<file path="src/rtl/irq_ctrl.sv">
// Interrupt aggregator: per-channel synchroniser, polarity, edge/level capture, mask, W1C pending, overflow.
// Optional glitch filter between synchroniser and polarity stage when IRQ_FILTER_EN is defined.
module irq_ctrl #(
    parameter int                 NUM_IRQ       = 4,
    parameter int                 SYNC_STAGES   = 2,
    parameter logic [NUM_IRQ-1:0] INIT          = '0,
    parameter int                 FILTER_CYCLES = 4
) (
    input  logic               clk,
    input  logic               rst_n,
    input  logic [NUM_IRQ-1:0] irq_in,
    input  logic [NUM_IRQ-1:0] irq_pol,
    input  logic [NUM_IRQ-1:0] irq_edge,
    input  logic [NUM_IRQ-1:0] irq_mask,
    input  logic [NUM_IRQ-1:0] irq_clr,
    output logic [NUM_IRQ-1:0] irq_pend,
    output logic [NUM_IRQ-1:0] irq_ovf,
    output logic [NUM_IRQ-1:0] intr,
    output logic               intr_any
);

    // FILTER_CYCLES only shapes hardware when the filter is built in.
    logic unused_filter_cfg;
    assign unused_filter_cfg = (FILTER_CYCLES == 0);

    for (genvar i = 0; i < NUM_IRQ; i++) begin : g_ch
        logic [SYNC_STAGES-1:0] sync_q;
        logic                   sync_out;
        logic                   filt;
        logic                   act;
        logic                   ev;
        logic                   act_prev_q;
        logic                   pend_q;
        logic                   ovf_q;
        logic                   intr_q;

        always_ff @(posedge clk or negedge rst_n) begin
            if (!rst_n) sync_q <= {SYNC_STAGES{INIT[i]}};
            else        sync_q <= {sync_q[SYNC_STAGES-2:0], irq_in[i]};
        end
        assign sync_out = sync_q[SYNC_STAGES-1];

`ifdef IRQ_FILTER_EN
        logic       filt_q;
        logic [7:0] cnt_q;

        // Counter tracks consecutive cycles of disagreement; any agreement restarts it.
        always_ff @(posedge clk or negedge rst_n) begin
            if (!rst_n) begin
                filt_q <= INIT[i];
                cnt_q  <= '0;
            end else if (sync_out == filt_q) begin
                cnt_q  <= '0;
            end else if (cnt_q == 8'(FILTER_CYCLES - 1)) begin
                filt_q <= sync_out;
                cnt_q  <= '0;
            end else begin
                cnt_q  <= cnt_q + 8'd1;
            end
        end
        assign filt = filt_q;
`else
        assign filt = sync_out;
`endif

        assign act = filt ^ irq_pol[i];
        assign ev  = act & ~act_prev_q & irq_edge[i];

        always_ff @(posedge clk or negedge rst_n) begin
            if (!rst_n) begin
                act_prev_q <= 1'b0;
                pend_q     <= 1'b0;
                ovf_q      <= 1'b0;
                intr_q     <= 1'b0;
            end else begin
                act_prev_q <= act;
                intr_q     <= pend_q & irq_mask[i];
                if (irq_edge[i]) begin
                    // A new event wins over a same-cycle clear so it is never lost.
                    pend_q <= ev | (pend_q & ~irq_clr[i]);
                    ovf_q  <= irq_clr[i] ? 1'b0 : (ovf_q | (ev & pend_q));
                end else begin
                    pend_q <= act;
                    ovf_q  <= 1'b0;
                end
            end
        end

        assign irq_pend[i] = pend_q;
        assign irq_ovf[i]  = ovf_q;
        assign intr[i]     = intr_q;
    end

    always_ff @(posedge clk or negedge rst_n) begin
        if (!rst_n) intr_any <= 1'b0;
        else        intr_any <= |(irq_pend & irq_mask);
    end

endmodule

</file>
<file path="config.mk">
export PLATFORM = ihp-sg13g2
export DESIGN_NAME = irq_ctrl
export DESIGN_NICKNAME = d
export VERILOG_FILES = /design/src/rtl/irq_ctrl.sv
export SDC_FILE = /design/constraint.sdc
export NUM_CORES = 1
export LEC_CHECK = 0
export ABC_AREA = 1
export BUFFER_PORTS_ARGS = -buffer_cell sg13g2_buf_4
export CAP_MARGIN = 20
export CELL_PAD_IN_SITES_DETAIL_PLACEMENT = 0
export CELL_PAD_IN_SITES_GLOBAL_PLACEMENT = 1
export CORE_AREA = 17 17 84 87
export CTS_CLUSTER_DIAMETER = 60
export DETAILED_ROUTE_END_ITERATION = 10
export DIE_AREA = 0 0 101 104
export GPL_ROUTABILITY_DRIVEN = 0
export GPL_TIMING_DRIVEN = 0
export PLACE_DENSITY_LB_ADDON = 0.12
export SLEW_MARGIN = 30
export SYNTH_ARGS = -nofsm -noshare
export SYNTH_HDL_FRONTEND = slang
export SYNTH_SLANG_ARGS = --single-unit
</file>
<file path="constraint.sdc">
create_clock -name clk -period 1.33 [get_ports clk]
set_clock_uncertainty 0.05 [all_clocks]
set_input_delay 0 -clock clk [delete_from_list [all_inputs] [get_ports clk]]
set_output_delay 0 -clock clk [all_outputs]
set_load 0.1 [all_outputs]
</file>
==> run_results.csv <==
group,metric,value,unit
final_layout,num_antenna_cells,0,
clocking,htree_levels,2,
global_route,grt_start_max_net_pins,9,
global_route,overflow,0,
detailed_routing,vias_per_cell,4.465,
detailed_routing,drtIter0Drc,18,
final_layout,finalNetCount,176,
status,status,"finished, final reports clean",
place,dp_hpwl,2153,um
clocking,cts_made_buffers,5,
clocking,cts_tree,"done",
clocking,clockBufferDepth,2,
detailed_routing,metal3_length,1343,um
clocking,root_buffer,"buf_2",
final_layout,fill_cells,240,
die,rows,18,
die,fp.dieW,101,um
logic_synthesis,synth_seq_cells,25,
power_and_ir_drop,leakage,138.3,nW
die,core_area,4540,um^2
final_layout,area_delta_synth_final,54.75,%
power_and_ir_drop,ir_worst_vdd,4.762,mV
timing,fmax,782.7,MHz
global_route,grt_usage,4.499,%
global_route,antenna_found_initial,0,
detailed_routing,firstDrtPassIters,3,
global_route,grt_pass1_wl,5025,um
min_path,hold_class,"flop to flop",
detailed_routing,vias,692,
detailed_routing,antenna_left,0,
place,placed_cells,125,
worst_setup_path,worstSetupEndpointType,"flop",
clocking,post_cts.resized_instances,0,
run,cap_violations,0,
timing,max_slew.worst_pin.slew,212.5,ps
logic_synthesis,syn_nets,108,
die,io_pins,35,
detailed_routing,totalWireLength,2956,um
global_route,grt_pass1_vias,792,
clocking,clock_sinks,25,
die,tap_cells,0,
final_layout,finalNonFillerCells,155,
clocking,clock_latency,200,ps
worst_setup_path,required,1370,ps
worst_setup_path,crit_type,"primary input to flop",
logic_synthesis,ys_warn_count,1,
final_layout,drive_gt1_share,30.32,%
timing,slew_headroom,91.53,%
detailed_routing,wl_metal4,0,um
worst_setup_path,cp.arrival,1320,ps
place,port_buffers,34,
timing,drv_fanout,0,
timing,fin_tns_setup,0,ps
timing,period_needed,1278,ps
detailed_routing,avgRoutedWirePerCell,19.07,um
die,start_util,38.25,%
detailed_routing,drt-metal2-wl,1613,um
clocking,cts.reportedPaths.clkPinSlew,70,ps
timing,drv_slew,0,
timing,setup-violations-final,0,
logic_synthesis,avgSynthCellArea,20.19,um^2
power_and_ir_drop,power_density,608.6,nW/um^2
timing,rsz0062_at_grt,"false",
logic_synthesis,netlist_instances,86,
die,die-area,10500,um^2
logic_synthesis,ys_types,11,
detailed_routing,drc,0,
logic_synthesis,synthesis.area,1736,um^2
die,fp.dieH,104,um
timing,period_share,96.06,%
logic_synthesis,ys_seq_area_share,70.53,%
worst_setup_path,critPathLaunchType,"primary input",
timing,finalHoldViolCount,0,
worst_setup_path,critPathMaxFanout,2,
==> synthesized netlist by cell type <==
cell type | number | area [um^2]
nand2_2 | 4 | 43.55
inv_1 | 12 | 65.32
nand4_1 | 1 | 10.89
dfrbpq_1 | 25 | 1225
nand2b_1 | 4 | 36.29
xor2_1 | 4 | 58.06
buf_1 | 12 | 87.09
nor2_1 | 4 | 29.03
nand2_1 | 12 | 87.09
a21oi_2 | 4 | 58.06
o21ai_1 | 4 | 36.29
==> power by group <==
group / switching, mW / internal (mW) / total, mW
clock network: 0.156 / 0.0824 / 0.239
registers: 0.0155 / 1.06 / 1.08
logic: 0.190 / 0.130 / 0.320
==> logic make-up (layout without fill, tap and decap cells) <==
| kind of cell | after synthesis | after routing | share of synthesized area, % |
|---|---|---|---|
| flip-flops | 25 | 25 | 70.53 |
| AND/OR/NAND/NOR | 25 | 25 | 11.91 |
| buffers and inverters | 24 | 93 | 8.777 |
| AO/OA/AOI/OAI | 8 | 8 | 5.434 |
| XOR/XNOR | 4 | 4 | 3.344 |
==> layout make-up <==
class	count	area (um^2)	area share, %
clock buffer	5	45.36	1.688
sequential	25	1225	45.58
inverter	12	65.32	2.431
multi-input combinational	37	359.3	13.37
clock inverter	3	16.33	0.6077
timing repair buffer	61	889.1	33.09
buffer	12	87.09	3.241
==> through the flow <==
stage / area [um^2] / hold WS [ps] / setup WS [ps] / power, mW / util (%)
floorplan: 1736 / -17.77 / 745.9 / 1.274 / -
global placement: 2230 / 41.88 / 702.8 / 1.372 / 49.12
detailed placement: 2266 / 42.09 / 679.1 / 1.380 / 49.92
CTS: 2687 / 152.5 / 79.50 / 1.649 / 59.19
global route: 2687 / 164.3 / 39.57 / 1.699 / 59.19
finish: 2687 / 152.5 / 52.37 / 1.635 / 59.19
==> layout by cell type (no fill, tap or decap) <==
master         netlist  final
buf_2                0      5
inv_1               12     15
nand2_2              4      4
nand2b_1             4      4
xor2_1               4      4
nor2_1               4      4
nand2_1             12     12
buf_4                0     34
dlygate4sd3_1        0     22
dfrbpq_1            25     25
buf_1               12     17
nand4_1              1      1
o21ai_1              4      4
a21oi_2              4      4
==> state kept, by name (all words and copies together), names as in the netlist <==
signal	count
intr_any	1
g_ch.sync_q	8
g_ch.act_prev_q	4
g_ch.ovf_q	4
g_ch.intr_q	4
g_ch.pend_q	4
==> final timing paths <==
path,start,endpoint,slack (ps),cells after the start
max,irq_edge[3],g_ch[3].ovf_q,50,6
min,g_ch[3].sync_q[0],g_ch[3].sync_q[1],150,0
max reg2reg,g_ch[3].sync_q[1],g_ch[3].ovf_q,300,4
min reg2reg,g_ch[3].sync_q[0],g_ch[3].sync_q[1],150,0
max in group asynchronous,rst_n,g_ch[1].sync_q[0],910,3
min in group asynchronous,rst_n,g_ch[3].ovf_q,200,3
==> repair_timing <==
item / 4_1_cts / 5_1_grt
setup buffers: 0 / 0
hold endpoints to repair: 21 / 0
setup endpoints to repair: 0 / 0
hold buffers: 22 / 0
==> worst max-delay path, stage by stage <==
cell           delay, ps
dlygate4sd3_1        350
buf_4                 90
nand2b_1              50
dlygate4sd3_1        410
a21oi_2               60
dlygate4sd3_1        370
==> layer usage <==
metal | up-vias | share of wire (%) | global-route usage (%)
Metal4 | 0 | 0 | 0
Metal1 | 406 | - | -
Metal5 | - | 0 | 0
Metal3 | 0 | 45 | 7.143
Metal2 | 286 | 55 | 11.52
(Power assumes the default switching activity.)
